[config.mk]
export PLATFORM = ihp-sg13g2
export DESIGN_NAME = synth_control_sequencer
export DESIGN_NICKNAME = d
export VERILOG_FILES = /design/src/rtl/synth_pkg.sv /design/src/rtl/synth_write_fifo.sv /design/src/rtl/synth_control_sequencer.sv
export SDC_FILE = /design/constraint.sdc
export NUM_CORES = 1
export LEC_CHECK = 0
export BUFFER_PORTS_ARGS = -buffer_cell sg13g2_buf_2
export CAP_MARGIN = 20
export CORE_UTILIZATION = 44
export DETAILED_ROUTE_END_ITERATION = 8
export PLACE_DENSITY_LB_ADDON = 0.12
export SLEW_MARGIN = 10
export SYNTH_ARGS = -nofsm -noshare
export SYNTH_HDL_FRONTEND = slang
export SYNTH_SLANG_ARGS = --single-unit
[constraint.sdc]
create_clock -name i_Clock -period 2.3 [get_ports i_Clock]
set_clock_uncertainty 0.2 [all_clocks]
set_input_delay 0.115 -clock i_Clock [delete_from_list [all_inputs] [get_ports i_Clock]]
set_output_delay 0.115 -clock i_Clock [all_outputs]
set_load 0.05 [all_outputs]
[src/rtl/synth_pkg.sv]
// Shared constants and types for the FM synth control front-end.
// Host addresses carry a 2-bit prefix selecting voice-operator or global space.
package synth_pkg;

  localparam logic [1:0] VOICE_OP_PREFIX = 2'b11;
  localparam logic [1:0] GLOBAL_PREFIX   = 2'b10;

  typedef enum logic [5:0] {
    PHASE_STEP    = 6'h00,
    ALGORITHM     = 6'h01,
    ATTACK_LEVEL  = 6'h02,
    SUSTAIN_LEVEL = 6'h03,
    ATTACK_RATE   = 6'h04,
    DECAY_RATE    = 6'h05,
    RELEASE_RATE  = 6'h06,
    FEEDBACK      = 6'h07,
    NOTE_ON       = 6'h10
  } param_code_t;

  typedef enum logic {
    KIND_VOICE_OP = 1'b0,
    KIND_GLOBAL   = 1'b1
  } write_kind_t;

  // For voice-op writes addr is {param[5:0], voice[4:0], op[2:0]}; for globals it is the index.
  typedef struct packed {
    write_kind_t kind;
    logic [13:0] addr;
    logic [15:0] value;
  } write_entry_t;

  localparam int ENTRY_W = $bits(write_entry_t);

  function automatic logic voiceOpInRange(input logic [7:0] target, input int numVoices,
                                          input int numOperators);
    return (int'(target[7:3]) < numVoices) && (int'(target[2:0]) < numOperators);
  endfunction

endpackage

[src/rtl/synth_write_fifo.sv]
// Generic synchronous FIFO with registered pointers/level and a combinational head read.
// A push while full or a pop while empty is ignored; a pop frees space only on the next cycle.
module synth_write_fifo #(
  parameter int WIDTH = 8,
  parameter int DEPTH = 16
) (
  input  logic                     i_Clock,
  input  logic                     i_Reset_n,
  input  logic                     push,
  input  logic [WIDTH-1:0]         pushData,
  input  logic                     pop,
  output logic [WIDTH-1:0]         popData,
  output logic [$clog2(DEPTH):0]   level,
  output logic                     full,
  output logic                     empty
);

  localparam int PTR_W = $clog2(DEPTH);
  localparam int LVL_W = PTR_W + 1;
  localparam logic [LVL_W-1:0] DEPTH_LVL = LVL_W'(DEPTH);

  logic [WIDTH-1:0] mem [DEPTH];
  logic [PTR_W-1:0] wrPtr;
  logic [PTR_W-1:0] rdPtr;
  logic             doPush;
  logic             doPop;

  assign full    = (level == DEPTH_LVL);
  assign empty   = (level == '0);
  assign doPush  = push && !full;
  assign doPop   = pop && !empty;
  assign popData = mem[rdPtr];

  // Storage needs no reset: the pointers and level define what is valid.
  always_ff @(posedge i_Clock) begin
    if (doPush) begin
      mem[wrPtr] <= pushData;
    end
  end

  always_ff @(posedge i_Clock or negedge i_Reset_n) begin
    if (!i_Reset_n) begin
      wrPtr <= '0;
      rdPtr <= '0;
      level <= '0;
    end else begin
      if (doPush) begin
        wrPtr <= wrPtr + PTR_W'(1);
      end
      if (doPop) begin
        rdPtr <= rdPtr + PTR_W'(1);
      end
      level <= level + LVL_W'(doPush) - LVL_W'(doPop);
    end
  end

endmodule

[src/rtl/synth_control_sequencer.sv]
// FM synth front-end: voice/operator slot counter plus buffered, decoded host config writes.
// Immediate mode strobes 2 cycles after an accepted write; frame mode defers to frame start; writes while full are dropped.
module synth_control_sequencer
  import synth_pkg::*;
#(
  parameter int NUM_VOICES    = 32,
  parameter int NUM_OPERATORS = 8,
  parameter int FIFO_DEPTH    = 16
) (
  input  logic                          i_Clock,
  input  logic                          i_Reset_n,
  input  logic                          i_RegisterWriteEnable,
  input  logic [15:0]                   i_RegisterWriteNumber,
  input  logic [15:0]                   i_RegisterWriteValue,
  output logic                          o_RegisterWriteReady,
  input  logic                          i_CommitMode,
  output logic [7:0]                    o_VoiceOperator,
  output logic                          o_FrameStart,
  output logic                          o_VoiceOpWriteEnable,
  output logic [5:0]                    o_VoiceOpParameter,
  output logic [7:0]                    o_VoiceOpAddress,
  output logic                          o_GlobalWriteEnable,
  output logic [13:0]                   o_GlobalAddress,
  output logic [15:0]                   o_WriteValue,
  output logic [$clog2(FIFO_DEPTH):0]   o_FifoLevel,
  output logic [7:0]                    o_DropCount
);

  localparam int LEVEL_W = $clog2(FIFO_DEPTH) + 1;
  localparam logic [4:0] LAST_VOICE = 5'(NUM_VOICES - 1);
  localparam logic [2:0] LAST_OP    = 3'(NUM_OPERATORS - 1);

  logic [4:0]         voice;
  logic [2:0]         op;
  logic               slotWrap;

  logic [1:0]         prefix;
  logic               writeValid;
  logic               pushReq;
  logic               popReq;
  logic               dropReq;
  write_entry_t       pushEntry;
  write_entry_t       headEntry;
  logic [ENTRY_W-1:0] headBits;
  logic               fifoFull;
  logic               fifoEmpty;
  logic [LEVEL_W-1:0] fifoLevel;
  logic [LEVEL_W-1:0] levelNext;
  logic [LEVEL_W-1:0] pending;

  // Voice is the inner loop, operator the outer loop.
  assign slotWrap        = (voice == LAST_VOICE) && (op == LAST_OP);
  assign o_VoiceOperator = {op, voice};

  always_ff @(posedge i_Clock or negedge i_Reset_n) begin
    if (!i_Reset_n) begin
      voice        <= '0;
      op           <= '0;
      o_FrameStart <= 1'b1;
    end else begin
      o_FrameStart <= slotWrap;
      if (voice == LAST_VOICE) begin
        voice <= '0;
        op    <= slotWrap ? 3'd0 : op + 3'd1;
      end else begin
        voice <= voice + 5'd1;
      end
    end
  end

  always_comb begin
    prefix         = i_RegisterWriteNumber[15:14];
    writeValid     = 1'b0;
    pushEntry.kind = KIND_GLOBAL;
    if (prefix == VOICE_OP_PREFIX) begin
      writeValid     = voiceOpInRange(i_RegisterWriteNumber[7:0], NUM_VOICES, NUM_OPERATORS);
      pushEntry.kind = KIND_VOICE_OP;
    end else if (prefix == GLOBAL_PREFIX) begin
      writeValid = 1'b1;
    end
    pushEntry.addr  = i_RegisterWriteNumber[13:0];
    pushEntry.value = i_RegisterWriteValue;
  end

  assign pushReq   = i_RegisterWriteEnable && writeValid && !fifoFull;
  assign dropReq   = i_RegisterWriteEnable && !pushReq;
  assign popReq    = !fifoEmpty && (!i_CommitMode || (pending != '0));
  assign levelNext = fifoLevel + LEVEL_W'(pushReq) - LEVEL_W'(popReq);
  assign headEntry = write_entry_t'(headBits);

  synth_write_fifo #(
    .WIDTH (ENTRY_W),
    .DEPTH (FIFO_DEPTH)
  ) writeFifo (
    .i_Clock   (i_Clock),
    .i_Reset_n (i_Reset_n),
    .push      (pushReq),
    .pushData  (pushEntry),
    .pop       (popReq),
    .popData   (headBits),
    .level     (fifoLevel),
    .full      (fifoFull),
    .empty     (fifoEmpty)
  );

  assign o_RegisterWriteReady = !fifoFull;
  assign o_FifoLevel          = fifoLevel;

  // The frame latch counts a push landing on the wrap edge, so it sees the post-edge level.
  always_ff @(posedge i_Clock or negedge i_Reset_n) begin
    if (!i_Reset_n) begin
      pending <= '0;
    end else if (!i_CommitMode) begin
      pending <= '0;
    end else if (slotWrap) begin
      pending <= levelNext;
    end else if (popReq) begin
      pending <= pending - LEVEL_W'(1);
    end
  end

  always_ff @(posedge i_Clock or negedge i_Reset_n) begin
    if (!i_Reset_n) begin
      o_VoiceOpWriteEnable <= 1'b0;
      o_GlobalWriteEnable  <= 1'b0;
      o_VoiceOpParameter   <= '0;
      o_VoiceOpAddress     <= '0;
      o_GlobalAddress      <= '0;
      o_WriteValue         <= '0;
    end else begin
      o_VoiceOpWriteEnable <= popReq && (headEntry.kind == KIND_VOICE_OP);
      o_GlobalWriteEnable  <= popReq && (headEntry.kind == KIND_GLOBAL);
      if (popReq) begin
        o_WriteValue <= headEntry.value;
        if (headEntry.kind == KIND_VOICE_OP) begin
          o_VoiceOpParameter <= headEntry.addr[13:8];
          o_VoiceOpAddress   <= headEntry.addr[7:0];
        end else begin
          o_GlobalAddress <= headEntry.addr;
        end
      end
    end
  end

  always_ff @(posedge i_Clock or negedge i_Reset_n) begin
    if (!i_Reset_n) begin
      o_DropCount <= '0;
    end else if (dropReq && (o_DropCount != 8'hFF)) begin
      o_DropCount <= o_DropCount + 8'd1;
    end
  end

endmodule

=== Word level (Yosys, flattened, before mapping) ===
Memories as Yosys holds them, arrays and structs flattened.
Cells that the tools add are included.
Widths: inputs -> output; s select.

* Bits in registers: 81
* Bits in writable memories: 496
* Bits of input ports: 36
* Output and inout port bits: 69
* Logic and storage cells: 62
* Memories: 1

{| class="wikitable"
|+ Memory list
! name !! words !! bits a word !! read ports !! clocked after Yosys merged registers in !! write ports !! line !! RTL
|-
| writeFifo.mem || 16 || 31 || 1 || 0 || 1 || synth_write_fifo.sv:22 || <nowiki>logic [WIDTH-1:0] mem [DEPTH];</nowiki>
|}

* Add/subtract/negate cells: 10
* Equal/unequal tests: 7
* Mux-type cells: 10
* Bitwise operators: 1
* Reductions and logical operators: 19

{| class="wikitable"
|+ Operators by type and width
! cell !! number
|-
| $mux 5 || 4
|-
| $add 5x1->5 || 2
|-
| $eq 5x5->1 const B || 2
|-
| $logic_and 1x1->1 || 10
|-
| $sub 5x1->5 || 2
|-
| $add 4x1->4 const B || 2
|-
| $add 8x1->8 const B || 1
|-
| $ne 8x8->1 const B || 1
|-
| $add 5x1->5 const B || 1
|-
| $logic_not 5->1 || 1
|-
| $mux 1 || 5
|-
| $reduce_bool 5->1 || 1
|-
| $sub 5x1->5 const B || 1
|-
| $eq 2x2->1 const B || 2
|-
| $logic_not 1->1 || 4
|-
| $reduce_and 2->1 || 2
|-
| $add 3x1->3 const B || 1
|-
| $eq 3x3->1 const B || 1
|-
| $mux 3 || 1
|-
| $ne 3x1->1 const B || 1
|-
| $logic_or 1x1->1 || 1
|-
| $not 1->1 || 1
|}

=== Longest topological paths before layout ===
Gate-level depths: netlist of the first run.

* Depth in word-level cells: 9
* Gate-level depth with buffers: 10
* Depth with buffers taken out: 5

=== Cells and area by module ===
Synthesis of the first run repeated with hierarchy kept, for this count alone.

* Cell total of the unflattened synthesis: 1,843
* Area total of the unflattened synthesis: 49,402.6 µm²

{| class="wikitable"
|+ Modules (own cells, without submodules)
! module !! instances !! cells an instance !! area each (µm²) !! seq. area each (µm²)
|-
| synth_write_fifo || 1 || 1,623 || 44,055.6 || 24,935.3
|-
| synth_control_sequencer || 1 || 220 || 5,347.0 || 3,331.2
|}

=== Least setup slack after synthesis of the first run ===
No wires, ideal clock.

* Path type: register to register
* From: register writeFifo.level[1]
* To: register o_DropCount[3]
* Library setup time: 0.130 ns
* Arrival time: 1.330 ns
* Data required time: 1.970 ns
* Setup slack: 0.641 ns
* Stages on the path, launching flop included: 10
* Path buffers: 4
* Period minus slack after synthesis: 1.659 ns
* Cells stage by stage: dfrbpq_1 > buf_16 > nor3_2 > buf_8 > nand2_2 > buf_8 > a221oi_1 > buf_4 > nand4_1 > xnor2_1

* Word-level cells in the longest chain between the ends: 6

{| class="wikitable"
|+ RTL lines
! what !! line !! RTL
|-
| start, declared || synth_write_fifo.sv:13 || <nowiki>output logic [$clog2(DEPTH):0] level,</nowiki>
|-
| start signal, assigned || synth_write_fifo.sv:53 || <nowiki>level <= level + LVL_W'(doPush) - LVL_W'(doPop);</nowiki>
|-
| $eq 5x5->1 || synth_write_fifo.sv:28 || <nowiki>assign full = (level == DEPTH_LVL);</nowiki>
|-
| $logic_not 1->1 || -- ||
|-
| named net o_RegisterWriteReady || synth_control_sequencer.sv:15 || <nowiki>output logic o_RegisterWriteReady,</nowiki>
|-
| $logic_and 1x1->1 || synth_control_sequencer.sv:85 || <nowiki>assign pushReq = i_RegisterWriteEnable && writeValid && !fifoFull;</nowiki>
|-
| $logic_not 1->1 || synth_control_sequencer.sv:86 || <nowiki>assign dropReq = i_RegisterWriteEnable && !pushReq;</nowiki>
|-
| $logic_and 1x1->1 || synth_control_sequencer.sv:86 ||
|-
| $logic_and 1x1->1 || synth_control_sequencer.sv:148 || <nowiki>end else if (dropReq && (o_DropCount != 8'hFF)) begin</nowiki>
|-
| end signal, assigned || synth_control_sequencer.sv:149 || <nowiki>o_DropCount <= o_DropCount + 8'd1;</nowiki>
|-
| end, declared || synth_control_sequencer.sv:26 || <nowiki>output logic [7:0] o_DropCount</nowiki>
|}

The timed path passes the listed nets, and every way through them passes these cells.
A chain may end at the register's enable or synchronous reset.

=== Worst setup path after layout of the first run ===
* From: input port i_RegisterWriteNumber[15]
* To: memory writeFifo.mem[8][0] (netlist bit)

* Word-level cells in the longest chain between the ends: 8
* Elaborated cells on any way between the ends: 9
* Classes of those cells: 2 x eq/ne; 4 x mux; 3 x reduce/logical

{| class="wikitable"
|+ RTL lines
! what !! line !! RTL
|-
| start, declared || synth_control_sequencer.sv:13 || <nowiki>input logic [15:0] i_RegisterWriteNumber,</nowiki>
|-
| $eq 2x2->1 || synth_control_sequencer.sv:78 || <nowiki>end else if (prefix == GLOBAL_PREFIX) begin</nowiki>
|-
| $mux 1 || synth_control_sequencer.sv:78 ||
|-
| $mux 1 * || synth_control_sequencer.sv:75 || <nowiki>if (prefix == VOICE_OP_PREFIX) begin</nowiki>
|-
| $logic_and 1x1->1 * (2 in a row) || synth_control_sequencer.sv:85 ||
|-
| $logic_and 1x1->1 * || synth_write_fifo.sv:30 || <nowiki>assign doPush = push && !full;</nowiki>
|-
| $mux 1 * || synth_write_fifo.sv:36 || <nowiki>if (doPush) begin</nowiki>
|-
| $mux 1 (implied by the code) * || synth_write_fifo.sv:37 || <nowiki>mem[wrPtr] <= pushData;</nowiki>
|-
| end, declared || synth_write_fifo.sv:22 ||
|}

Every way passes the cells marked *; elsewhere a longest branch is shown, timed or not.

==> results of run 1 <==
kinds of logic (layout without fill, tap and decap cells):
kind of cell              Yosys count  in the layout  share of synthesized area (%)
AOI/OAI and AO/OA                 104            104                          2.199
buffers and inverters             239            531                          5.437
other                               1            496                        0.01503
and+or+nand+nor                   143            143                          2.649
xor gates and xnor gates           25             25                         0.7514
DFF                               577            577                          58.53
muxes                             672            672                          30.41
sequential cells by signal (all words and copies together) (netlist names), 5 cells and up:
name                cells
voice                   5
o_DropCount             8
pending                 5
o_GlobalAddress        14
o_VoiceOpAddress        8
o_WriteValue           16
writeFifo.mem         496
o_VoiceOpParameter      6
writeFifo.level         5
layout by cell type, fill, tap and decap left out, types with 3 or more instances in the layout:
master           n
xnor2_1         14
o21ai_1         39
nor3_2           3
inv_1           32
and2_1          10
nand2_2          3
nor4_1           5
a221oi_1         8
nand2b_1         4
a21oi_1         18
dlygate4sd3_1   36
buf_1          193
nand2_1         47
buf_4           12
a22oi_1         36
xor2_1          11
mux2_1         547
a21o_1           3
nor3_1           4
buf_8            4
buf_16          98
nor2_1          20
nand4_1          8
nor2b_1         11
nand3_1         16
tiehi          496
dfrbpq_1       577
buf_2          155
mux4_1         125
metal layers:
layer   vias to the layer above  part of all wire [%]  track usage, %
Metal1                     8031                     -               -
Metal2                     7203                    50           19.27
Metal5                        -                     0               0
Metal4                        0                   1.2         0.04076
Metal3                      121                    48           15.32
power groups by stage:
stage          clock network (W)  registers (W)  logic (W)
2_1_floorplan                  0         0.0211    0.00831
3_3_place_gp                   0         0.0211     0.0106
3_5_place_dp                   0         0.0212     0.0107
4_1_cts                  0.00936         0.0211     0.0108
5_1_grt                  0.00972         0.0214     0.0115
6_report                 0.00926         0.0211     0.0106
cells in the mapped netlist (all sizes together) (3+ instances only):
library cell / count / area (sq um)
dfrbpq: 577 / 28270
and2: 10 / 90.72
a22oi: 36 / 390.5
o21ai: 39 / 353.8
nor2: 21 / 156.0
a221oi: 8 / 116.1
nand3: 16 / 145.2
nor2b: 12 / 112.5
inv: 32 / 176.0
mux2: 547 / 9925
xor2: 11 / 159.7
buf: 207 / 2449
xnor2: 14 / 203.2
nor4: 6 / 76.20
a21oi: 18 / 163.3
nand4: 8 / 87.09
nor3: 7 / 85.28
a21o: 3 / 38.10
nand2: 50 / 373.8
nand2b: 4 / 36.29
mux4: 125 / 4763
worst register-to-register path, delay by kind of cell (launching register included):
kind | cells | stage delay (ns)
mux | 1 | 0.16
flops | 1 | 0.24
simple gates | 3 | 0.80
buf+inv | 2 | 0.43
area by class of cell:
cell class / count / area [sq um]
tie: 496 / 3600
inverter: 32 / 176.0
clock buffer: 98 / 4445
sequential: 577 / 28270
clock inverter: 1 / 5.443
multi-input combinational: 944 / 17390
timing repair buffer: 400 / 3663
fill: 5514 / 51210
worst paths after layout:
check	startpoint	end	slack, ns	cells after the start
min in group asynchronous	i_Reset_n	voice[1]	0.28	2
setup reg to reg	writeFifo.level[4]	writeFifo.mem[8][0]	0.35	6
hold / removal	writeFifo.mem[2][30]	writeFifo.mem[2][30]	0.08	2
setup / recovery	i_RegisterWriteNumber[15]	writeFifo.mem[8][0]	0.18	8
max in group asynchronous	i_Reset_n	o_VoiceOpParameter[1]	1.11	4
hold reg to reg	writeFifo.mem[2][30]	writeFifo.mem[2][30]	0.08	2
through the flow:
stage                     setup slack (ns)  cells  instance area, sq um
final                               0.1814   2548                 57550
after global routing               0.07677   2548                 57550
after CTS                           0.2093   2548                 57550
after detailed placement            0.1900   2413                 52510
after global placement              0.2292   2413                 52510
after floorplan                     0.6406   2256                 51880
==> qor.txt, run 1 <==
Status -> finished with violations
Failing checks -> max-fanout violations
Vias -> 15,355
WS Path Type -> input pin to register
Gate power share -> 26.0%
Initial antenna violation count -> 0
Net Sw Frac -> 22.06%
Metal2 wire length -> 44.41 mm
Synthesis-stage register bit count -> 577
Post-layout min period -> 2.119 ns
Placed wire-length estimate -> 64.07 mm
Final wirelength -> 88.11 mm
Hold Slack -> 0.08186 ns
RePlAce Congestion -> 0.4580
Layout cell share with drive strength beyond 1 -> 10.95%
Post-synthesis cell type count -> 38
Mean Syn Cell Area -> 27.42 sq um
FP Rows -> 87
Pwr Total -> 0.04097 W
Gate Count Post-Synth -> 1,761
Worst slew margin -> 70.35%
Cell Area, Synth -> 48,290 sq um
Maxcap violations -> 0
Sequential share of power -> 51.4%
Max-fanout violation count -> 1
Worst-Margin Slew -> 0.7435 ns
Die X -> 366.3 um
CTS Sinks -> 577
Vias in the first global route -> 17,291
Internal -> 0.03193 W
Die ar. -> 134,200 sq um
Worst skew pair latency -> 0.34 ns
Post-CTS Hold Buffers -> 36
Fin nets -> 2,577
Setup bufs post-CTS -> 0
CTS H-tree depth -> 4
Critical path's top delay family -> simple AND/OR/NAND/NOR gates
Cell mode on critical path -> buf_2
Final setup violation count -> 0
Area delta synth->final -> 19.17%
CTS clock-pin slew for the worst setup and hold paths -> 0.03 ns
CTS Buf Count -> 90
Req. time, crit path -> 2.32 ns
Well tap count -> 0
Pleak -> 3639 nW
Total GRT Usage -> 8.588%
Part of the power in the clock network -> 22.6%
First-pass GRT wire length -> 132.0 mm
Post-CTS Resized -> 0
DRT iter0 DRCs -> 535
Die Y -> 366.3 um
Critical path's slowest cell -> nand3_1
End-of-flow core utilization -> 52.91%
Setup TNS -> 0 ns
Core ar. -> 108,800 sq um
Post-route clock period utilization -> 92.11%
Routed Antenna Nets -> 0
Slew Viols, Final -> 0
Arr. time, crit path -> 2.14 ns
Final hold vios -> 0
Top-Level Pins -> 105
Drt wl/cell -> 34.58 um
Critical path's largest stage delay -> 0.66 ns
Metal4 routed WL -> 1.043 mm
Gr ovfl total -> 0
Ys flop type -> dfrbpq_1
Vias per cell -> 6.026
CTS tree -> done
N_diodes -> 0
Peak VDD IR -> 6000 uV
IO buf count -> 104
Sequential-to-total area share from yosys stat -> 58.53%
Worst Setup End Kind -> register
Crit path cell chain -> dlygate4sd3_1, buf_2, buf_1, nand2_2, nor3_2, nand3_1, buf_2, mux2_1
Root Driver -> buf_16
Clock Tree Buf Depth -> 3
DR WL Metal3 -> 42.67 mm
Cell Pwr Density -> 712.0 nW/um^2
Crit path launch type -> input pin
Worst hold path class -> register to register
Switching pwr -> 0.009038 W
Initial Utilization -> 44.40%
Critical path fanouts, max -> 8
Worst path bufs/invs -> 4
# DRC -> 0
Unrepaired setup endpoints after global routing -> false
Drt pass-1 iters -> 4
Largest net degree at the start of global routing -> 17
F_max -> 472.0 MHz
Synthesis warning total -> 1
(Power assumes the default switching activity.)
==> run 2: changes to the inputs <==
--- a/config.mk
+++ b/config.mk
@@ -9,7 +9,6 @@
 export CAP_MARGIN = 20
 export CORE_UTILIZATION = 44
 export DETAILED_ROUTE_END_ITERATION = 8
-export PLACE_DENSITY_LB_ADDON = 0.12
 export SLEW_MARGIN = 10
 export SYNTH_ARGS = -nofsm -noshare
 export SYNTH_HDL_FRONTEND = slang
==> qor.txt, run 2 (synthesized netlist as in run 1, its figures left out) <==
Net Sw Frac -> 22.18%
Cell Pwr Density -> 714.3 nW/um^2
Total GRT Usage -> 8.580%
Gr ovfl total -> 0
Sequential share of power -> 51.4%
Max-fanout violation count -> 1
Gate power share -> 26.1%
Routed Antenna Nets -> 0
Hold Slack -> 0.08563 ns
Post-layout min period -> 2.113 ns
Setup TNS -> 0 ns
Largest net degree at the start of global routing -> 17
Maxcap violations -> 0
Layout cell share with drive strength beyond 1 -> 11.02%
PnR worst setup slack -> 0.1873 ns
Placed wire-length estimate -> 64.84 mm
Slew Viols, Final -> 0
CTS clock-pin slew for the worst setup and hold paths -> 0.02 ns
Hold wc startpoint -> voice[4]
Setup slack, reg-to-reg -> 0.23 ns
Unrepaired setup endpoints after global routing -> false
Status -> finished with violations
Well tap count -> 0
Worst slew margin -> 75.23%
Req. time, crit path -> 2.30 ns
Final hold vios -> 0
Die Y -> 366.3 um
CTS H-tree depth -> 4
IO buf count -> 104
Top-Level Pins -> 105
Worst-Margin Slew -> 0.6210 ns
RR Endpoint -> o_WriteValue[10]
Internal -> 0.03196 W
DRT iter0 DRCs -> 594
Max FFs per register -> 496
Clock Tree Buf Depth -> 3
Post-route clock period utilization -> 91.85%
RePlAce Congestion -> 0.4563
# DRC -> 0
Vias in the first global route -> 16,951
Core ar. -> 108,800 sq um
Failing checks -> max-fanout violations
Area delta synth->final -> 19.06%
Final setup violation count -> 0
Vias -> 15,293
Die X -> 366.3 um
Critical path fanouts, max -> 8
Worst hold path endpoint -> voice[4]
CTS Buf Count -> 90
Arr. time, crit path -> 2.11 ns
R2r worst-path depth -> 7
Part of the power in the clock network -> 22.5%
Reg-to-Reg Start -> pending[4]
Final std cells w/o fill -> 2,540
Top reg by flops -> writeFifo.mem
Worst skew pair latency -> 0.34 ns
Most common cell after layout, fill and taps aside -> dfrbpq_1
Fin nets -> 2,569
Final wirelength -> 88.14 mm
WS Path Type -> input pin to register
Switching pwr -> 0.009111 W
DR WL Metal3 -> 41.09 mm
Metal4 routed WL -> 716 um
Vias per cell -> 6.021
CTS tree -> done
Initial antenna violation count -> 0
Initial Utilization -> 44.40%
N_diodes -> 0
Pwr Total -> 0.04107 W
Worst Setup End Kind -> register
Peak VDD IR -> 12,110 uV
Commonest non-fill, non-tap cells in the layout -> dfrbpq_1 (577), mux2_1 (547), tiehi (496), buf_1 (185), buf_2 (155)
FP Rows -> 87
Drt pass-1 iters -> 4
Setup WS pre-CTS -> 0.2337 ns
CTS Sinks -> 577
Worst hold stages -> 1
First-pass GRT wire length -> 131.7 mm
Top Registers -> writeFifo.mem: 496 flops, o_WriteValue: 16 flops, o_GlobalAddress: 14 flops
Crit path launch type -> input pin
F_max -> 473.3 MHz
Worst hold path class -> register to register
Die ar. -> 134,200 sq um
Metal2 wire length -> 46.33 mm
Drt wl/cell -> 34.70 um
Root Driver -> buf_16
Inst Count DP -> 2,406
Pleak -> 3644 nW
## run 2: cell types whose count changed in the layout (fill, tap and decap cells not counted)
cell	before	now
buf_1	193	185
dlygate4sd3_1	36	35
buf_8	4	5
## run 2: stage by stage
stage               cell area, sq um  utilization, %
CTS                            57500           52.87
global placement               52480           48.25
floorplan                      51880               -
finish                         57500           52.87
global route                   57500           52.87
detailed placement             52480           48.25
## run 2: cell type report
type	instances	area, sq um
fill	5531	51260
timing repair buffer	392	3612
inverter	32	176.0
sequential	577	28270
tie	496	3600
clock inverter	1	5.443
clock buffer	98	4445
multi-input combinational	944	17390
## run 2: timing repair
item                      CTS  global route
setup buffers               0             0
hold endpoints to repair  339             0
gates resized for setup     0             0
hold buffers               35             0
## run 2: power by group through the flow
stage               registers, W  logic [W]  clock network [W]
finish                    0.0211     0.0107            0.00925
global route              0.0214     0.0115            0.00969
CTS                       0.0211     0.0108            0.00933
detailed placement        0.0212     0.0107                  0
global placement          0.0211     0.0106                  0
floorplan                 0.0211    0.00831                  0
## run 2: critical path, stage by stage
cell and delay [ns]:
dlygate4sd3_1 0.36, buf_2 0.11, nor2b_1 0.15, a22oi_1 0.27, buf_2 0.19, nor2b_1 0.40
buf_4 0.27, a22oi_1 0.16, o21ai_1 0.07
## run 2: metal layers
layer / up-vias / GRT usage (%) / part of all wire (%)
Metal1: 8009 / - / -
Metal2: 7149 / 20.10 / 53
Metal3: 135 / 14.66 / 47
Metal4: 0 / 0 / 0.81
Metal5: - / 0 / 0
## run 2: worst max-delay path by stage
stage | start | endpoint | slack, ns
CTS | pending[4] | o_WriteValue[10] | 0.24
detailed placement | i_CommitMode | o_WriteValue[10] | 0.23
global route | pending[4] | o_WriteValue[10] | 0.02
finish | i_CommitMode | o_WriteValue[10] | 0.19
floorplan | writeFifo.level[1] | o_DropCount[3] | 0.64
global placement | i_CommitMode | o_WriteValue[10] | 0.22
==> run 3: changes to the inputs <==
--- a/config.mk
+++ b/config.mk
@@ -7,8 +7,9 @@
 export LEC_CHECK = 0
 export BUFFER_PORTS_ARGS = -buffer_cell sg13g2_buf_2
 export CAP_MARGIN = 20
-export CORE_UTILIZATION = 44
+export CORE_UTILIZATION = 65
 export DETAILED_ROUTE_END_ITERATION = 8
+export PLACE_DENSITY = 0.87
 export SLEW_MARGIN = 10
 export SYNTH_ARGS = -nofsm -noshare
 export SYNTH_HDL_FRONTEND = slang
==> qor.txt, run 3 (synthesized netlist as in run 1, its figures left out) <==
Setup slack, reg-to-reg -> 0.21 ns
Failing checks -> max-fanout violations
R2r worst-path depth -> 7
Status -> finished with violations
Layout cell share with drive strength beyond 1 -> 10.27%
Drt pass-1 iters -> 5
Worst hold path class -> input pin to register
Critical path's largest stage delay -> 0.39 ns
Initial Utilization -> 66.12%
Slew Viols, Final -> 0
Arr. time, crit path -> 2.16 ns
Area delta synth->final -> 18.75%
DRT iter0 DRCs -> 841
Req. time, crit path -> 2.37 ns
Final hold vios -> 0
Maxcap violations -> 0
Worst hold path endpoint -> writeFifo.mem[4][2]
Routed Antenna Nets -> 0
Pleak -> 1491 nW
# DRC -> 0
CTS Sinks -> 577
Hold Slack -> 0.06803 ns
Pwr Total -> 0.04125 W
Hold wc startpoint -> i_RegisterWriteValue[2]
Die X -> 307.6 um
Cell Pwr Density -> 719.3 nW/um^2
Most common cell after layout, fill and taps aside -> dfrbpq_1
Worst-Margin Slew -> 0.6297 ns
FP Rows -> 71
Root Driver -> buf_8
Setup WS pre-CTS -> 0.2426 ns
Top reg by flops -> writeFifo.mem
WS Path Type -> register to register
Reg-to-Reg Start -> writeFifo.level[1]
Die Y -> 307.6 um
Fin nets -> 2,561
Setup bufs post-CTS -> 0
Worst hold stages -> 3
DR WL Metal3 -> 38.12 mm
Max-fanout violation count -> 1
Well tap count -> 0
Metal2 wire length -> 48.87 mm
Initial antenna violation count -> 0
End-of-flow core utilization -> 78.51%
F_max -> 478.9 MHz
Worst path bufs/invs -> 2
Largest net degree at the start of global routing -> 17
CTS clock-pin slew for the worst setup and hold paths -> 0.02 ns
RePlAce Congestion -> 0.4766
Crit path cell chain -> nor3_2, buf_1, a22oi_1, nor2b_1, buf_1, a22oi_1, o21ai_1
Vias -> 16,199
Critical path's top delay family -> compound AO/OA/AOI/OAI gates
Placed wire-length estimate -> 62.65 mm
Worst Setup End Kind -> register
Post-route clock period utilization -> 90.78%
Top-Level Pins -> 105
Vias in the first global route -> 17,302
Worst skew pair latency -> 0.42 ns
Worst slew margin -> 74.89%
Critical path fanouts, max -> 7
Critical path's slowest cell -> nor2b_1
RR Endpoint -> o_WriteValue[1]
Core ar. -> 73,040 sq um
Final setup violation count -> 0
Clock Tree Buf Depth -> 3
Unrepaired setup endpoints after global routing -> false
PnR worst setup slack -> 0.2121 ns
Top Registers -> writeFifo.mem: 496 flops, o_WriteValue: 16 flops, o_GlobalAddress: 14 flops
Crit path launch type -> register
IO buf count -> 104
CTS H-tree depth -> 4
Post-layout min period -> 2.088 ns
Metal4 routed WL -> 2.481 mm
CTS Buf Count -> 90
Total GRT Usage -> 12.26%
N_diodes -> 0
Max FFs per register -> 496
Vias per cell -> 6.398
Setup TNS -> 0 ns
Peak VDD IR -> 11,170 uV
First-pass GRT wire length -> 135.1 mm
Final wirelength -> 89.47 mm
CTS tree -> done
Drt wl/cell -> 35.34 um
Gr ovfl total -> 0
Commonest non-fill, non-tap cells in the layout -> dfrbpq_1 (577), mux2_1 (547), tiehi (496), buf_1 (197), buf_2 (140)
Die ar. -> 94,600 sq um
[run 3: metrics by stage]
step,std cells,area (sq um)
after floorplan,2256,51880
after global placement,2398,52350
after detailed placement,2398,52350
after CTS,2532,57350
after global routing,2532,57350
final,2532,57350
[run 3: repair_timing]
| item | CTS | global route |
|---|---|---|
| endpoints found under the hold margin | 392 | 0 |
| resized for setup | 0 | 0 |
| hold buffers | 35 | 0 |
[run 3: per-layer routing]
| layer | global-route usage [%] | up-vias | part of all wire, % |
|---|---|---|---|
| Metal1 | - | 8019 | - |
| Metal2 | 30.86 | 7828 | 55 |
| Metal3 | 18.90 | 352 | 43 |
| Metal4 | 0.4488 | 0 | 2.8 |
| Metal5 | 0 | - | 0 |
[run 3: layout make-up]
type                       count  area, sq um
multi-input combinational    944        17390
sequential                   577        28270
clock inverter                 1        5.443
tie                          496         3600
clock buffer                  98         4424
inverter                      32        176.0
fill                        2362        15700
timing repair buffer         384         3482
[run 3: worst max-delay path by stage]
stage                             to  cells past startpoint  slack (ns)                from
floorplan             o_DropCount[3]                      9        0.64  writeFifo.level[1]
global route        o_WriteValue[15]                      7        0.08  writeFifo.level[1]
global placement    o_WriteValue[15]                      7        0.25  writeFifo.level[1]
finish               o_WriteValue[1]                      7        0.21  writeFifo.level[1]
CTS                 o_WriteValue[15]                      7        0.24  writeFifo.level[1]
detailed placement  o_WriteValue[15]                      7        0.24  writeFifo.level[1]
[run 3: worst min-delay path: cells and delay by family]
kind	cells	cell delay, ns
buffers and inverters	2	0.43
multiplexers	1	0.08
[run 3: power breakdown]
part           switching, W  internal, W
combinational       0.00461      0.00617
sequential          0.00174       0.0195
clock               0.00302      0.00615
